The PDK used here is ASAP7 with modified .lib files: the timing, capacitance and power values were changed, while the .lef, .gds and wire RC files are unchanged. All results below are for the modified .lib, and differ from what the original PDK gives.

File: config.mk
export PLATFORM = asap7
export DESIGN_NAME = ccd_readout_sequencer
export DESIGN_NICKNAME = d
export VERILOG_FILES = /design/src/rtl/ccd_readout_sequencer.sv
export SDC_FILE = /design/constraint.sdc
export NUM_CORES = 1
export LEC_CHECK = 0
export BC_NLDM_LIB_FILES = /design/modified/asap7sc7p5t_AO_RVT_FF_nldm_211120.lib /design/modified/asap7sc7p5t_INVBUF_RVT_FF_nldm_220122.lib /design/modified/asap7sc7p5t_OA_RVT_FF_nldm_211120.lib /design/modified/asap7sc7p5t_SIMPLE_RVT_FF_nldm_211120.lib /design/modified/asap7sc7p5t_SEQ_RVT_FF_nldm_220123.lib
export BUFFER_PORTS_ARGS = -buffer_cell BUFx4_ASAP7_75t_R
export CAP_MARGIN = 20
export CORE_ASPECT_RATIO = 0.5
export CORE_MARGIN = 1.5
export CORE_UTILIZATION = 64
export CORNER = BC
export CTS_CLUSTER_DIAMETER = 50
export CTS_CLUSTER_SIZE = 25
export DETAILED_ROUTE_END_ITERATION = 6
export GPL_ROUTABILITY_DRIVEN = 0
export HOLD_SLACK_MARGIN = 2.0
export PLACE_DENSITY = 0.95
export SLEW_MARGIN = 20
export SYNTH_ARGS = -nofsm -noshare
export SYNTH_HDL_FRONTEND = slang
export SYNTH_SLANG_ARGS = --single-unit
export TNS_END_PERCENT = 5
File: constraint.sdc
# times in ps, capacitances in fF
create_clock -name clk -period 769 [get_ports clk]
set_input_delay 38.45 -clock clk [delete_from_list [all_inputs] [get_ports clk]]
set_output_delay 38.45 -clock clk [all_outputs]
set_load 3 [all_outputs]
File: src/rtl/ccd_readout_sequencer.sv
// Frame sequencer for the CCD clock drivers: integration, then per row one
// parallel transfer followed by an N_COLS-pixel horizontal shift with ADC strobes.
module ccd_readout_sequencer #(
  parameter int unsigned N_ROWS  = 4,
  parameter int unsigned N_COLS  = 8,
  parameter int unsigned HALF    = 4,
  parameter int unsigned P_WIDTH = 4,
  parameter int unsigned RST_W   = 2,
  localparam int unsigned RW = (N_ROWS > 1) ? $clog2(N_ROWS) : 1,
  localparam int unsigned CW = (N_COLS > 1) ? $clog2(N_COLS) : 1
) (
  input  logic          clk,
  input  logic          rst_n,
  input  logic          start,
  input  logic          abort,
  input  logic [15:0]   integ_cycles,
  output logic          busy,
  output logic          done,
  output logic          phi_p,
  output logic          phi_l1,
  output logic          phi_l2,
  output logic          phi_r,
  output logic          sample,
  output logic [RW-1:0] row_idx,
  output logic [CW-1:0] col_idx
);

  localparam int unsigned PW = $clog2(2 * HALF);

  typedef enum logic [2:0] {IDLE, INTEG, PXFER, HSHIFT, DONE} state_t;

  state_t        state_q, state_d;
  logic [15:0]   cnt_q, cnt_d;
  logic [15:0]   integ_len_q, integ_len_d;
  logic [PW-1:0] ph_q, ph_d;
  logic [RW-1:0] row_q, row_d;
  logic [CW-1:0] col_q, col_d;

  logic busy_d, done_d, phi_p_d, phi_l1_d, phi_l2_d, phi_r_d, sample_d;

  always_ff @(posedge clk or negedge rst_n) begin
    if (!rst_n) begin
      state_q     <= IDLE;
      cnt_q       <= '0;
      integ_len_q <= '0;
      ph_q        <= '0;
      row_q       <= '0;
      col_q       <= '0;
      busy        <= 1'b0;
      done        <= 1'b0;
      phi_p       <= 1'b0;
      phi_l1      <= 1'b0;
      phi_l2      <= 1'b1;
      phi_r       <= 1'b0;
      sample      <= 1'b0;
    end else begin
      state_q     <= state_d;
      cnt_q       <= cnt_d;
      integ_len_q <= integ_len_d;
      ph_q        <= ph_d;
      row_q       <= row_d;
      col_q       <= col_d;
      busy        <= busy_d;
      done        <= done_d;
      phi_p       <= phi_p_d;
      phi_l1      <= phi_l1_d;
      phi_l2      <= phi_l2_d;
      phi_r       <= phi_r_d;
      sample      <= sample_d;
    end
  end

  assign row_idx = row_q;
  assign col_idx = col_q;

  // Outputs are decoded from the next state/phase so they register on the same edge.
  always_comb begin
    state_d     = state_q;
    cnt_d       = cnt_q;
    integ_len_d = integ_len_q;
    ph_d        = ph_q;
    row_d       = row_q;
    col_d       = col_q;

    case (state_q)
      IDLE: begin
        if (start && !abort) begin
          integ_len_d = (integ_cycles == 16'd0) ? 16'd1 : integ_cycles;
          cnt_d       = '0;
          state_d     = INTEG;
        end
      end
      INTEG: begin
        if (cnt_q == integ_len_q - 16'd1) begin
          cnt_d   = '0;
          row_d   = '0;
          state_d = PXFER;
        end else begin
          cnt_d = cnt_q + 16'd1;
        end
      end
      PXFER: begin
        if (cnt_q == 16'(P_WIDTH - 1)) begin
          cnt_d   = '0;
          ph_d    = '0;
          col_d   = '0;
          state_d = HSHIFT;
        end else begin
          cnt_d = cnt_q + 16'd1;
        end
      end
      HSHIFT: begin
        if (ph_q == PW'(2 * HALF - 1)) begin
          ph_d = '0;
          if (col_q == CW'(N_COLS - 1)) begin
            col_d = '0;
            if (row_q == RW'(N_ROWS - 1)) begin
              state_d = DONE;
            end else begin
              row_d   = row_q + RW'(1);
              cnt_d   = '0;
              state_d = PXFER;
            end
          end else begin
            col_d = col_q + CW'(1);
          end
        end else begin
          ph_d = ph_q + PW'(1);
        end
      end
      DONE: begin
        cnt_d   = '0;
        row_d   = '0;
        col_d   = '0;
        state_d = IDLE;
      end
      default: state_d = IDLE;
    endcase

    if (abort && (state_q != IDLE)) begin
      state_d     = IDLE;
      cnt_d       = '0;
      integ_len_d = '0;
      ph_d        = '0;
      row_d       = '0;
      col_d       = '0;
    end

    busy_d   = (state_d == INTEG) || (state_d == PXFER) || (state_d == HSHIFT);
    done_d   = (state_d == DONE);
    phi_p_d  = (state_d == PXFER);
    phi_l1_d = 1'b0;
    phi_l2_d = 1'b1;
    phi_r_d  = 1'b0;
    sample_d = 1'b0;
    if (state_d == HSHIFT) begin
      phi_l2_d = (ph_d < PW'(HALF));
      phi_l1_d = !(ph_d < PW'(HALF));
      phi_r_d  = (ph_d < PW'(RST_W));
      sample_d = (ph_d == PW'(2 * HALF - 1));
    end
  end

endmodule

File: asap7_excerpts/config.mk
# Excerpt of asap7/config.mk
# A value set with ?= is a default, which the design's own settings replace.
export DONT_USE_CELLS          = *x1p*_ASAP7* *xp*_ASAP7*
export DONT_USE_CELLS          += SDF* ICG*
export MIN_ROUTING_LAYER       ?= M2
export MIN_CLK_ROUTING_LAYER   ?= M4
export MAX_ROUTING_LAYER       ?= M7
File: asap7_excerpts/tech.lef
# Excerpt of asap7/lef/asap7_tech_1x_201209.lef
LAYER M1
  TYPE ROUTING ;
  DIRECTION VERTICAL ;
  PITCH 0.036 ;
  WIDTH 0.018 ;
END M1
LAYER M2
  TYPE ROUTING ;
  DIRECTION HORIZONTAL ;
  WIDTH 0.018 ;
  PITCH 0.045 0.036 ;
END M2
LAYER M3
  TYPE ROUTING ;
  DIRECTION VERTICAL ;
  PITCH 0.036 ;
  WIDTH 0.018 ;
END M3
LAYER M4
  TYPE ROUTING ;
  DIRECTION HORIZONTAL ;
  PITCH 0.048 ;
  WIDTH 0.024 ;
END M4
LAYER M5
  TYPE ROUTING ;
  DIRECTION VERTICAL ;
  PITCH 0.048 ;
  WIDTH 0.024 ;
END M5
LAYER M6
  TYPE ROUTING ;
  DIRECTION HORIZONTAL ;
  PITCH 0.064 ;
  WIDTH 0.032 ;
END M6
LAYER M7
  TYPE ROUTING ;
  DIRECTION VERTICAL ;
  PITCH 0.064 ;
  WIDTH 0.032 ;
  TYPE ROUTING ;
  DIRECTION VERTICAL ;
END M7
# Excerpt of asap7/lef/asap7sc7p5t_28_R_1x_220121a.lef
SITE asap7sc7p5t
  CLASS CORE ;
  SIZE 0.054 BY 0.270 ;
END asap7sc7p5t
File: asap7_excerpts/setRC.tcl
# Excerpt of asap7/setRC.tcl
# Resistance in kohm and capacitance in fF, per um of wire. Final timing uses extracted values instead.
set_layer_rc -layer M2 -resistance 4.62311E-02 -capacitance 1.84542E-01
set_layer_rc -layer M3 -resistance 3.63251E-02 -capacitance 1.53955E-01
set_layer_rc -layer M4 -resistance 2.03083E-02 -capacitance 1.89434E-01
set_layer_rc -layer M5 -resistance 1.93005E-02 -capacitance 1.71593E-01
set_layer_rc -layer M6 -resistance 1.18619E-02 -capacitance 1.76146E-01
set_layer_rc -layer M7 -resistance 1.25311E-02 -capacitance 1.47030E-01
set_wire_rc -signal -resistance 3.23151E-02 -capacitance 1.73323E-01
set_wire_rc -clock -resistance 5.13971E-02 -capacitance 1.44549E-01
File: asap7_excerpts/modified/cells.lib
/* modified .lib: these are not the original PDK's values */
/* Excerpt of the modified library that the flow read. It holds, for a selection of cell families,
   the type with the most instances after synthesis. Some cells of the worst setup path after layout
   are included. Delay tables are given for some arcs of that path, cut to the rows and columns near
   its slews and loads. Where several tables fit an arc's edges, the slowest sets its delay; tables
   that set no delay on this path are left out. The other tables are samples, cut to their first
   index points. All files have the units and conditions of the first. Everything else is left out.
   */
/* /design/modified/asap7sc7p5t_AO_RVT_FF_nldm_211120.lib (modified) */
library (asap7sc7p5t_AO_RVT_FF_nldm_211120) {
  delay_model : table_lookup;
  capacitive_load_unit (1,ff);
  leakage_power_unit : "1pW";
  time_unit : "1ps";
  voltage_unit : "1V";
  nom_voltage : 0.77;
  lu_table_template (delay_template_7x7_x1) {
    variable_1 : input_net_transition;
    variable_2 : total_output_net_capacitance;
  }
  power_lut_template (power_template_7x7_x1) {
    variable_1 : input_transition_time;
    variable_2 : total_output_net_capacitance;
  }
  cell (AO222x2_ASAP7_75t_R) {
    area : 0.17496;
    pin (Y) {
      direction : output;
      function : "(A1 * A2) + (B1 * B2) + (C1 * C2)";
      timing () {
        related_pin : "A1";
        timing_sense : positive_unate;
        timing_type : combinational;
        when : "(A2 * B1 * !B2 * C1 * !C2)";
        cell_fall (delay_template_7x7_x1) {
          index_1 ("40, 80");
          index_2 ("5.76, 11.52, 23.04");
          values ( \
            "37.0261, 43.8731, 55.9183", \
            "41.5475, 48.538, 60.7375" \
          );
        }
      }
    }
    pin (A1) {
      direction : input;
      capacitance : 0.820092;
    }
    pin (A2) {
      direction : input;
      capacitance : 0.774353;
    }
    pin (B1) {
      direction : input;
      capacitance : 0.814952;
    }
    pin (B2) {
      direction : input;
      capacitance : 0.75276;
    }
    pin (C1) {
      direction : input;
      capacitance : 0.874166;
    }
    pin (C2) {
      direction : input;
      capacitance : 0.816533;
    }
  }
  cell (AO22x1_ASAP7_75t_R) {
    area : 0.13122;
    leakage_power () {
      value : 190.476;
    }
    pin (Y) {
      direction : output;
      function : "(A1 * A2) + (B1 * B2)";
      internal_power () {
        related_pin : "B2";
        when : "(!A1 * !A2 * B1)";
        rise_power (power_template_7x7_x1) {
          index_1 ("5, 10");
          index_2 ("0.72, 1.44");
          values ( \
            "0.0759313, 0.079036", \
            "0.0733549, 0.0762787" \
          );
        }
      }
    }
    pin (A1) {
      direction : input;
      capacitance : 0.556262;
    }
    pin (A2) {
      direction : input;
      capacitance : 0.604465;
    }
    pin (B1) {
      direction : input;
      capacitance : 0.588911;
    }
    pin (B2) {
      direction : input;
      capacitance : 0.624613;
    }
  }
}
/* /design/modified/asap7sc7p5t_INVBUF_RVT_FF_nldm_220122.lib (modified) */
library (asap7sc7p5t_INVBUF_RVT_FF_nldm_211120) {
  lu_table_template (delay_template_7x7_x1) {
    variable_1 : input_net_transition;
    variable_2 : total_output_net_capacitance;
  }
  cell (BUFx2_ASAP7_75t_R) {
    area : 0.0729;
    leakage_power () {
      value : 183.525;
    }
    pin (Y) {
      direction : output;
      function : "A";
      timing () {
        related_pin : "A";
        timing_sense : positive_unate;
        timing_type : combinational;
        cell_rise (delay_template_7x7_x1) {
          index_1 ("5, 10, 20");
          index_2 ("1.44, 2.88");
          values ( \
            "17.3246, 20.4468", \
            "19.4062, 22.5206", \
            "23.0954, 26.1903" \
          );
        }
      }
    }
    pin (A) {
      direction : input;
      capacitance : 0.594353;
    }
  }
  cell (INVx1_ASAP7_75t_R) {
    area : 0.04374;
    leakage_power () {
      value : 72.7341;
    }
    pin (Y) {
      direction : output;
      function : "!A";
      timing () {
        related_pin : "A";
        timing_sense : negative_unate;
        timing_type : combinational;
        cell_rise (delay_template_7x7_x1) {
          index_1 ("5, 10, 20");
          index_2 ("0.72, 1.44, 2.88");
          values ( \
            "5.5599, 7.67398, 11.8137", \
            "7.14212, 9.4742, 13.5953", \
            "9.38125, 12.479, 17.3602" \
          );
        }
      }
    }
    pin (A) {
      direction : input;
      capacitance : 0.622182;
    }
  }
}
/* /design/modified/asap7sc7p5t_OA_RVT_FF_nldm_211120.lib (modified) */
library (asap7sc7p5t_OA_RVT_FF_nldm_211120) {
  lu_table_template (delay_template_7x7_x1) {
    variable_1 : input_net_transition;
    variable_2 : total_output_net_capacitance;
  }
  cell (OA21x2_ASAP7_75t_R) {
    area : 0.10206;
    leakage_power () {
      value : 168.118;
    }
    pin (Y) {
      direction : output;
      function : "(A1 * B) + (A2 * B)";
      timing () {
        related_pin : "A1";
        timing_sense : positive_unate;
        timing_type : combinational;
        cell_rise (delay_template_7x7_x1) {
          index_1 ("5, 10, 20");
          index_2 ("1.44, 2.88");
          values ( \
            "16.4113, 19.0666", \
            "17.9448, 20.6007", \
            "20.8849, 23.5135" \
          );
        }
      }
    }
    pin (A1) {
      direction : input;
      capacitance : 0.735845;
    }
    pin (A2) {
      direction : input;
      capacitance : 0.771703;
    }
    pin (B) {
      direction : input;
      capacitance : 0.757222;
    }
  }
}
/* /design/modified/asap7sc7p5t_SIMPLE_RVT_FF_nldm_211120.lib (modified) */
library (asap7sc7p5t_SIMPLE_RVT_FF_nldm_250407) {
  lu_table_template (delay_template_7x7) {
    variable_1 : input_net_transition;
    variable_2 : total_output_net_capacitance;
  }
  power_lut_template (power_template_7x7) {
    variable_1 : input_transition_time;
    variable_2 : total_output_net_capacitance;
  }
  cell (AND3x1_ASAP7_75t_R) {
    area : 0.08748;
    cell_leakage_power : 167.009;
    leakage_power () {
      value : 167.009;
    }
    pin (Y) {
      direction : output;
      function : "(A * B * C)";
      timing () {
        related_pin : "C";
        timing_sense : positive_unate;
        timing_type : combinational;
        cell_fall (delay_template_7x7) {
          index_1 ("20, 40, 80");
          index_2 ("5.76, 11.52, 23.04");
          values ( \
            "36.7896, 54.177, 88.8042", \
            "42.2961, 59.7215, 94.3535", \
            "49.7602, 67.2051, 101.918" \
          );
        }
      }
    }
    pin (A) {
      direction : input;
      capacitance : 0.816653;
    }
    pin (B) {
      direction : input;
      capacitance : 0.765559;
    }
    pin (C) {
      direction : input;
      capacitance : 0.806771;
    }
  }
  cell (MAJx2_ASAP7_75t_R) {
    area : 0.13122;
    cell_leakage_power : 316.395;
    leakage_power () {
      value : 316.395;
    }
    pin (Y) {
      direction : output;
      function : "(A * B) + (A * C) + (B * C)";
      timing () {
        related_pin : "A";
        timing_sense : positive_unate;
        timing_type : combinational;
        cell_rise (delay_template_7x7) {
          index_1 ("5, 10, 20");
          index_2 ("1.44, 2.88, 5.76");
          values ( \
            "14.9038, 17.2096, 21.1541", \
            "16.1991, 18.5013, 22.4363", \
            "18.7614, 21.0568, 24.9826" \
          );
        }
      }
    }
    pin (A) {
      direction : input;
      capacitance : 0.851515;
    }
    pin (B) {
      direction : input;
      capacitance : 1.6134;
    }
    pin (C) {
      direction : input;
      capacitance : 1.38941;
    }
  }
  cell (NAND2x1_ASAP7_75t_R) {
    area : 0.08748;
    cell_leakage_power : 103.692;
    leakage_power () {
      value : 103.692;
    }
    pin (Y) {
      direction : output;
      function : "(!A) + (!B)";
      timing () {
        related_pin : "A";
        timing_sense : negative_unate;
        timing_type : combinational;
        cell_rise (delay_template_7x7) {
          index_1 ("5, 10");
          index_2 ("0.72, 1.44, 2.88");
          values ( \
            "5.89375, 7.41547, 10.3735", \
            "7.13942, 8.67023, 11.6484" \
          );
        }
      }
    }
    pin (A) {
      direction : input;
      capacitance : 1.00345;
    }
    pin (B) {
      direction : input;
      capacitance : 1.00491;
    }
  }
  cell (NOR2x1_ASAP7_75t_R) {
    area : 0.08748;
    cell_leakage_power : 90.8283;
    leakage_power () {
      value : 90.8283;
    }
    pin (Y) {
      direction : output;
      function : "(!A * !B)";
      timing () {
        related_pin : "A";
        timing_sense : negative_unate;
        timing_type : combinational;
        cell_fall (delay_template_7x7) {
          index_1 ("40, 80");
          index_2 ("1.44, 2.88, 5.76");
          values ( \
            "15.8556, 20.5358, 28.1695", \
            "20.6084, 26.7875, 36.8028" \
          );
        }
      }
    }
    pin (A) {
      direction : input;
      capacitance : 1.20928;
    }
    pin (B) {
      direction : input;
      capacitance : 1.22565;
    }
  }
  cell (OR4x1_ASAP7_75t_R) {
    area : 0.10206;
    cell_leakage_power : 105.167;
    leakage_power () {
      value : 105.167;
    }
    pin (Y) {
      direction : output;
      function : "(A) + (B) + (C) + (D)";
    }
    pin (A) {
      direction : input;
      capacitance : 0.775177;
    }
    pin (B) {
      direction : input;
      capacitance : 0.724101;
    }
    pin (C) {
      direction : input;
      capacitance : 0.722554;
    }
    pin (D) {
      direction : input;
      capacitance : 0.743923;
    }
  }
  cell (OR5x1_ASAP7_75t_R) {
    area : 0.11664;
    pin (Y) {
      direction : output;
      function : "(A) + (B) + (C) + (D) + (E)";
      timing () {
        related_pin : "D";
        timing_sense : positive_unate;
        timing_type : combinational;
        cell_fall (delay_template_7x7) {
          index_1 ("20, 40");
          index_2 ("2.88, 5.76, 11.52");
          values ( \
            "56.1721, 67.5691, 87.301", \
            "59.9875, 71.3949, 91.1527" \
          );
        }
      }
      timing () {
        related_pin : "E";
        timing_sense : positive_unate;
        timing_type : combinational;
        cell_fall (delay_template_7x7) {
          index_1 ("20, 40, 80, 160");
          index_2 ("1.44, 2.88");
          values ( \
            "49.5371, 56.4452", \
            "52.7431, 59.6583", \
            "56.9101, 64.0328", \
            "62.8347, 70.1775" \
          );
        }
      }
    }
    pin (A) {
      direction : input;
      capacitance : 0.669461;
    }
    pin (B) {
      direction : input;
      capacitance : 0.616524;
    }
    pin (C) {
      direction : input;
      capacitance : 0.614159;
    }
    pin (D) {
      direction : input;
      capacitance : 0.614638;
    }
    pin (E) {
      direction : input;
      capacitance : 0.662746;
    }
  }
  cell (TIEHIx1_ASAP7_75t_R) {
    area : 0.04374;
    cell_leakage_power : 2.09293;
    leakage_power () {
      value : 2.09293;
    }
    pin (H) {
      direction : output;
      function : "1";
    }
  }
  cell (XNOR2x2_ASAP7_75t_R) {
    area : 0.16038;
    cell_leakage_power : 412.155;
    leakage_power () {
      value : 412.155;
    }
    pin (Y) {
      direction : output;
      function : "(A * B) + (!A * !B)";
      internal_power () {
        related_pin : "B";
        rise_power (power_template_7x7) {
          index_1 ("5, 10");
          index_2 ("1.44, 2.88, 5.76");
          values ( \
            "0.717506, 0.728829, 0.738438", \
            "0.710651, 0.721297, 0.731494" \
          );
        }
      }
    }
    pin (A) {
      direction : input;
      capacitance : 1.13635;
    }
    pin (B) {
      direction : input;
      capacitance : 1.06506;
    }
  }
  cell (XOR2x2_ASAP7_75t_R) {
    area : 0.16038;
    pin (Y) {
      direction : output;
      function : "(A * !B) + (!A * B)";
      timing () {
        related_pin : "B";
        timing_sense : non_unate;
        timing_type : combinational;
        cell_rise (delay_template_7x7) {
          index_1 ("20, 40, 80");
          index_2 ("1.44, 2.88");
          values ( \
            "24.95, 27.2586", \
            "28.8474, 31.1457", \
            "34.5286, 36.83" \
          );
        }
      }
    }
    pin (A) {
      direction : input;
      capacitance : 1.04562;
    }
    pin (B) {
      direction : input;
      capacitance : 1.13583;
    }
  }
}
/* /design/modified/asap7sc7p5t_SEQ_RVT_FF_nldm_220123.lib (modified) */
library (asap7sc7p5t_SEQ_RVT_FF_nldm_220123) {
  lu_table_template (delay_template_7x7) {
    variable_1 : input_net_transition;
    variable_2 : total_output_net_capacitance;
  }
  power_lut_template (passive_power_template_7x1) {
    variable_1 : input_transition_time;
  }
  cell (DFFASRHQNx1_ASAP7_75t_R) {
    area : 0.37908;
    leakage_power () {
      value : 316.514;
    }
    pin (QN) {
      direction : output;
      function : "IQN";
      timing () {
        related_pin : "CLK";
        timing_sense : non_unate;
        timing_type : rising_edge;
        cell_rise (delay_template_7x7) {
          index_1 ("20, 40, 80");
          index_2 ("2.88, 5.76, 11.52");
          values ( \
            "47.5086, 56.6069, 72.1111", \
            "51.2012, 60.2988, 75.7967", \
            "56.0389, 65.131, 80.6372" \
          );
        }
      }
    }
    pin (CLK) {
      direction : input;
      capacitance : 0.52831;
      internal_power () {
        when : "(!D * !RESETN * !SETN * !QN)";
        rise_power (passive_power_template_7x1) {
          index_1 ("5, 10");
          values ( \
            "0.22077, 0.217576" \
          );
        }
      }
    }
    pin (D) {
      direction : input;
      capacitance : 0.6546;
    }
    pin (RESETN) {
      direction : input;
      capacitance : 0.843054;
    }
    pin (SETN) {
      direction : input;
      capacitance : 1.22268;
    }
    ff (IQN,IQNN) {
      clear : "!SETN";
      clocked_on : "CLK";
      next_state : "!D";
      preset : "!RESETN";
    }
  }
}
Results with the modified .lib:
## Use of the excerpt's cells after synthesis

Instances and area:

| library cell | number | area of all instances (um2) |
|---|---|---|
| DFFASRHQNx1 | 49 | 18.575 |
| INVx1 | 46 | 2.012 |
| AND3x1 | 24 | 2.100 |
| XNOR2x2 | 20 | 3.208 |
| AO22x1 | 18 | 2.362 |
| OR4x1 | 18 | 1.837 |
| BUFx2 | 17 | 1.239 |
| NAND2x1 | 14 | 1.225 |
| NOR2x1 | 14 | 1.225 |
| OR5x1 | 7 | 0.816 |
| OA21x2 | 7 | 0.714 |
| XOR2x2 | 2 | 0.321 |
| AO222x2 | 1 | 0.175 |
| MAJx2 | 1 | 0.131 |
| TIEHIx1 | 1 | 0.044 |
| other types (21) | 91 | 9.623 |
| all cells | 330 | 45.606 |

## Cell delays on the worst setup path of the routed design

Loads are pin plus wire capacitance. Wire resistance can move a delay away from a plain table lookup.

- Path kind: flip-flop to flip-flop
- Clock arrival at the launching flip-flop: 62.0 ps

Arc by arc:

| library cell | timing arc | transitions | input wire delay (ps) | input slew (ps) | load capacitance (fF) | cell delay (ps) | output arrival (ps) |
|---|---|---|---|---|---|---|---|
| DFFASRHQNx1 | CLK->QN | rise->rise | 0.0 | 29.9 | 8.75 | 66.2 | 128.2 |
| NOR2x1 | A->Y | rise->fall | 0.7 | 59.2 | 2.79 | 23.1 | 152.0 |
| AND3x1 | C->Y | fall->fall | 0.2 | 27.0 | 10.30 | 51.9 | 204.1 |
| AO222x2 | A1->Y | fall->fall | 0.7 | 72.8 | 9.83 | 44.3 | 249.1 |
| OR5x1 | D->Y | fall->fall | 2.5 | 31.3 | 6.93 | 73.2 | 324.8 |
| OR5x1 | E->Y | fall->fall | 1.2 | 59.3 | 2.16 | 58.1 | 384.1 |
| XOR2x2 | B->Y | fall->rise | 0.2 | 26.8 | 0.77 | 25.2 | 409.5 |
| AND2x2 | B->Y | rise->rise | 0.1 | 6.4 | 0.77 | 17.9 | 427.4 |

- Arrival time: 427.5 ps
- Required time: 817.6 ps
- Path slack: 390.1 ps

Results with the modified .lib:
==> results.toml <==
[detailed_routing]
drc_errors = 0
drtIter0Drc = 108
avgRoutedWirePerCell_um = 1.90
route.antenna.remaining_nets = 0
viasPerCell = 7.50
wl_m3_um = 434
first_pass_iters = 4
wl_m2_um = 295
m4RoutedLength_um = 119
totalWireLength_um = 861
num_vias = 3396

[final_layout]
fin_nets = 430
area_delta_synth_final_pct = 14.7
fillers = 291
drive_gt1_share_pct = 27.7
antenna_cells = 0
stdcell_count = 453
post-route-cell-area_sq_um = 52.3

[timing]
fin_crit_sh_pct = 49.3
slew_viol_final = 0
rsz0062_at_grt = "no"
setup_tns_ps = 0
slew_headroom_pct = 62.4
setup_violations = 0
fin_crit_ps = 379
worstMarginPinSlew_ps = 120
fmax_mhz = 2640
fin_skew_ps = 4.77
hold_viol = 0

[synth]
yosysMostFrequentCell = "DFFASRHQNx1"
synth_area_per_cell_sq_um = 0.138
syn_inst = 330
synth.ff_latch_count = 49
syn_area_sq_um = 45.6
yosysWarnings = 1
synth_flop_cell = "DFFASRHQNx1"
synth_area_leaders = "DFFASRHQNx1, XNOR2x2, AO22x1"
synth.yosys.seq_area_share_pct = 40.7
ys_top_cells_by_count = "DFFASRHQNx1, INVx1, AND3x1"
async_flop_share_pct = 100
yosysTopAreaCell = "DFFASRHQNx1"
synthDistinctLibCells = 36
synth_top_cell_area_share_pct = 40.7

[global_routing]
grt_max_degree = 50
grt_pass1_wl_um = 1420
grt_pass1_vias = 3064
grt_overflow = 0
grt_usage_pct = 8.06

[run]
drv_cap = 0

[cts]
clk_pin_slew_worst_paths_ps = 30
cts_max_level = 2
cts_resized = 0
cts_tree = "built"
clock_latency_ps = 62
cts.root.buffer_cell = "BUFx4"
numCtsBuffers = 5
cts.path.max_buffers = 2
cts.sinks = 49

[power]
vdd_ir_drop_max_uv = 1610
p_leak_nw = 54.7
power.density_nw_per_um2 = 3950

[critical_path]
crit_start = "state_q[0]"
critPathLaunchType = "register"
cp_data_required_time_ps = 818
cp-end-kind = "register"
crit_type = "register to register"
worst_ep_arrival_time_ps = 428
critical_path.max_fanout = 11
regToRegStartpoint = "state_q[0]"

[placed_design]
place_area_sq_um = 50.4
dp_hpwl_um = 669
post-place-cells = 430
port_buffers = 31

[floorplan]
chipHeight_um = 8.97
start_util_pct = 67.7
fp.dieW_um = 14.9
num_rows = 21
coreArea_sq_um = 67.4
die_area_sq_um = 134
io_pins = 32

[hold_path]
hp-class = "input port to async pin"

[status]
outcome = "finished, final reports clean"
per-stage QoR:
stage / util [%] / setup slack (ps) / hold slack, ps / total power [mW]
2_1_floorplan: - / 402 / 14.2 / 0.148
3_3_place_gp: 74.8 / 404 / 48.0 / 0.154
3_5_place_dp: 74.8 / 399 / 48.5 / 0.157
4_1_cts: 77.6 / 395 / 8.06 / 0.205
5_1_grt: 77.6 / 383 / 5.20 / 0.213
6_report: 77.6 / 390 / 6.37 / 0.206
kinds of logic (layout without fill, tap and decap cells):
group	count (synthesis)	in the layout	synth area share (%)
compound gates	58	58	15.6
xor+xnor	22	22	7.74
fa+ha+maj	1	1	0.288
buf+inv	67	100	8.15
flops	49	49	40.7
other cells	1	49	0.0959
simple gates	132	132	27.4
cell type report:
type	count	area (sq um)	area share [%]
Multi-Input combinational cell	213	23.3	44.5
Sequential cell	49	18.6	35.5
Timing Repair Buffer	46	4.26	8.14
Tie cell	49	2.14	4.10
Inverter	46	2.01	3.85
Tap cell	42	1.22	2.34
Clock buffer	7	0.744	1.42
Clock inverter	1	0.0729	0.139
flip-flops by register name (all words and copies together), names as in the netlist, 2 cells and up:
signal       count
state_q          3
ph_q             3
integ_len_q     16
cnt_q           16
col_idx          3
row_idx          2
routing by layer:
| metal | track usage, % | vias to the layer above | part of all wire, % |
|---|---|---|---|
| M1 | - | 1268 | - |
| M2 | 18.1 | 1841 | 34 |
| M3 | 17.1 | 266 | 50 |
| M4 | 2.47 | 21 | 14 |
| M5 | 1.45 | 0 | 1.3 |
| M6 | 0 | 0 | 0 |
| M7 | 0 | - | 0 |
critical path, cell delays in order (launching register included):
cell         delay, ps
DFFASRHQNx1         66
NOR2x1              23
AND3x1              52
AO222x2             44
OR5x1               73
OR5x1               58
XOR2x2              25
AND2x2              18
power breakdown:
| group | leakage, nW | switching (mW) | internal, mW |
|---|---|---|---|
| combinational | 44.9 | 0.0554 | 0.0350 |
| sequential | 8.49 | 0.0179 | 0.0501 |
| clock | 1.28 | 0.0321 | 0.0158 |
| total | 54.7 | 0.105 | 0.101 |
layout by cell type, fill, tap and decap left out, types with 2 or more instances in the layout:
cell,count
DFFASRHQNx1,49
AND4x1,14
INVx1,46
AOI211x1,2
NAND2x1,14
OR4x1,18
OAI21x1,5
BUFx4f,2
XNOR2x2,20
OR5x1,7
AND2x2,14
OR3x1,14
OR2x2,7
AO32x1,3
AND5x1,3
NOR2x1,14
OA211x2,4
AOI21x1,4
AO21x1,9
BUFx4,36
BUFx2,15
OA21x2,7
TIEHIx1,49
XOR2x2,2
AO22x1,18
AND3x1,24
timing repair:
action / 4_1_cts / 5_1_grt
endpoints found under the hold margin: 15 / 0
endpoints found under the setup margin: 0 / 0
hold buffers: 15 / 0
setup buffers: 0 / 0
final timing paths:
check                                       end  cells past startpoint  slack, ps
min in group clk                 integ_len_q[0]                      3         14
worst max register to register        cnt_q[15]                      7        390
worst max-delay path                  cnt_q[15]                      7        390
max in group asynchronous                phi_l2                      1        710
worst min-delay path             integ_len_q[3]                      1          6
worst min register to register  integ_len_q[15]                      2         49
No activity file was read; power rests on OpenSTA's default activity.
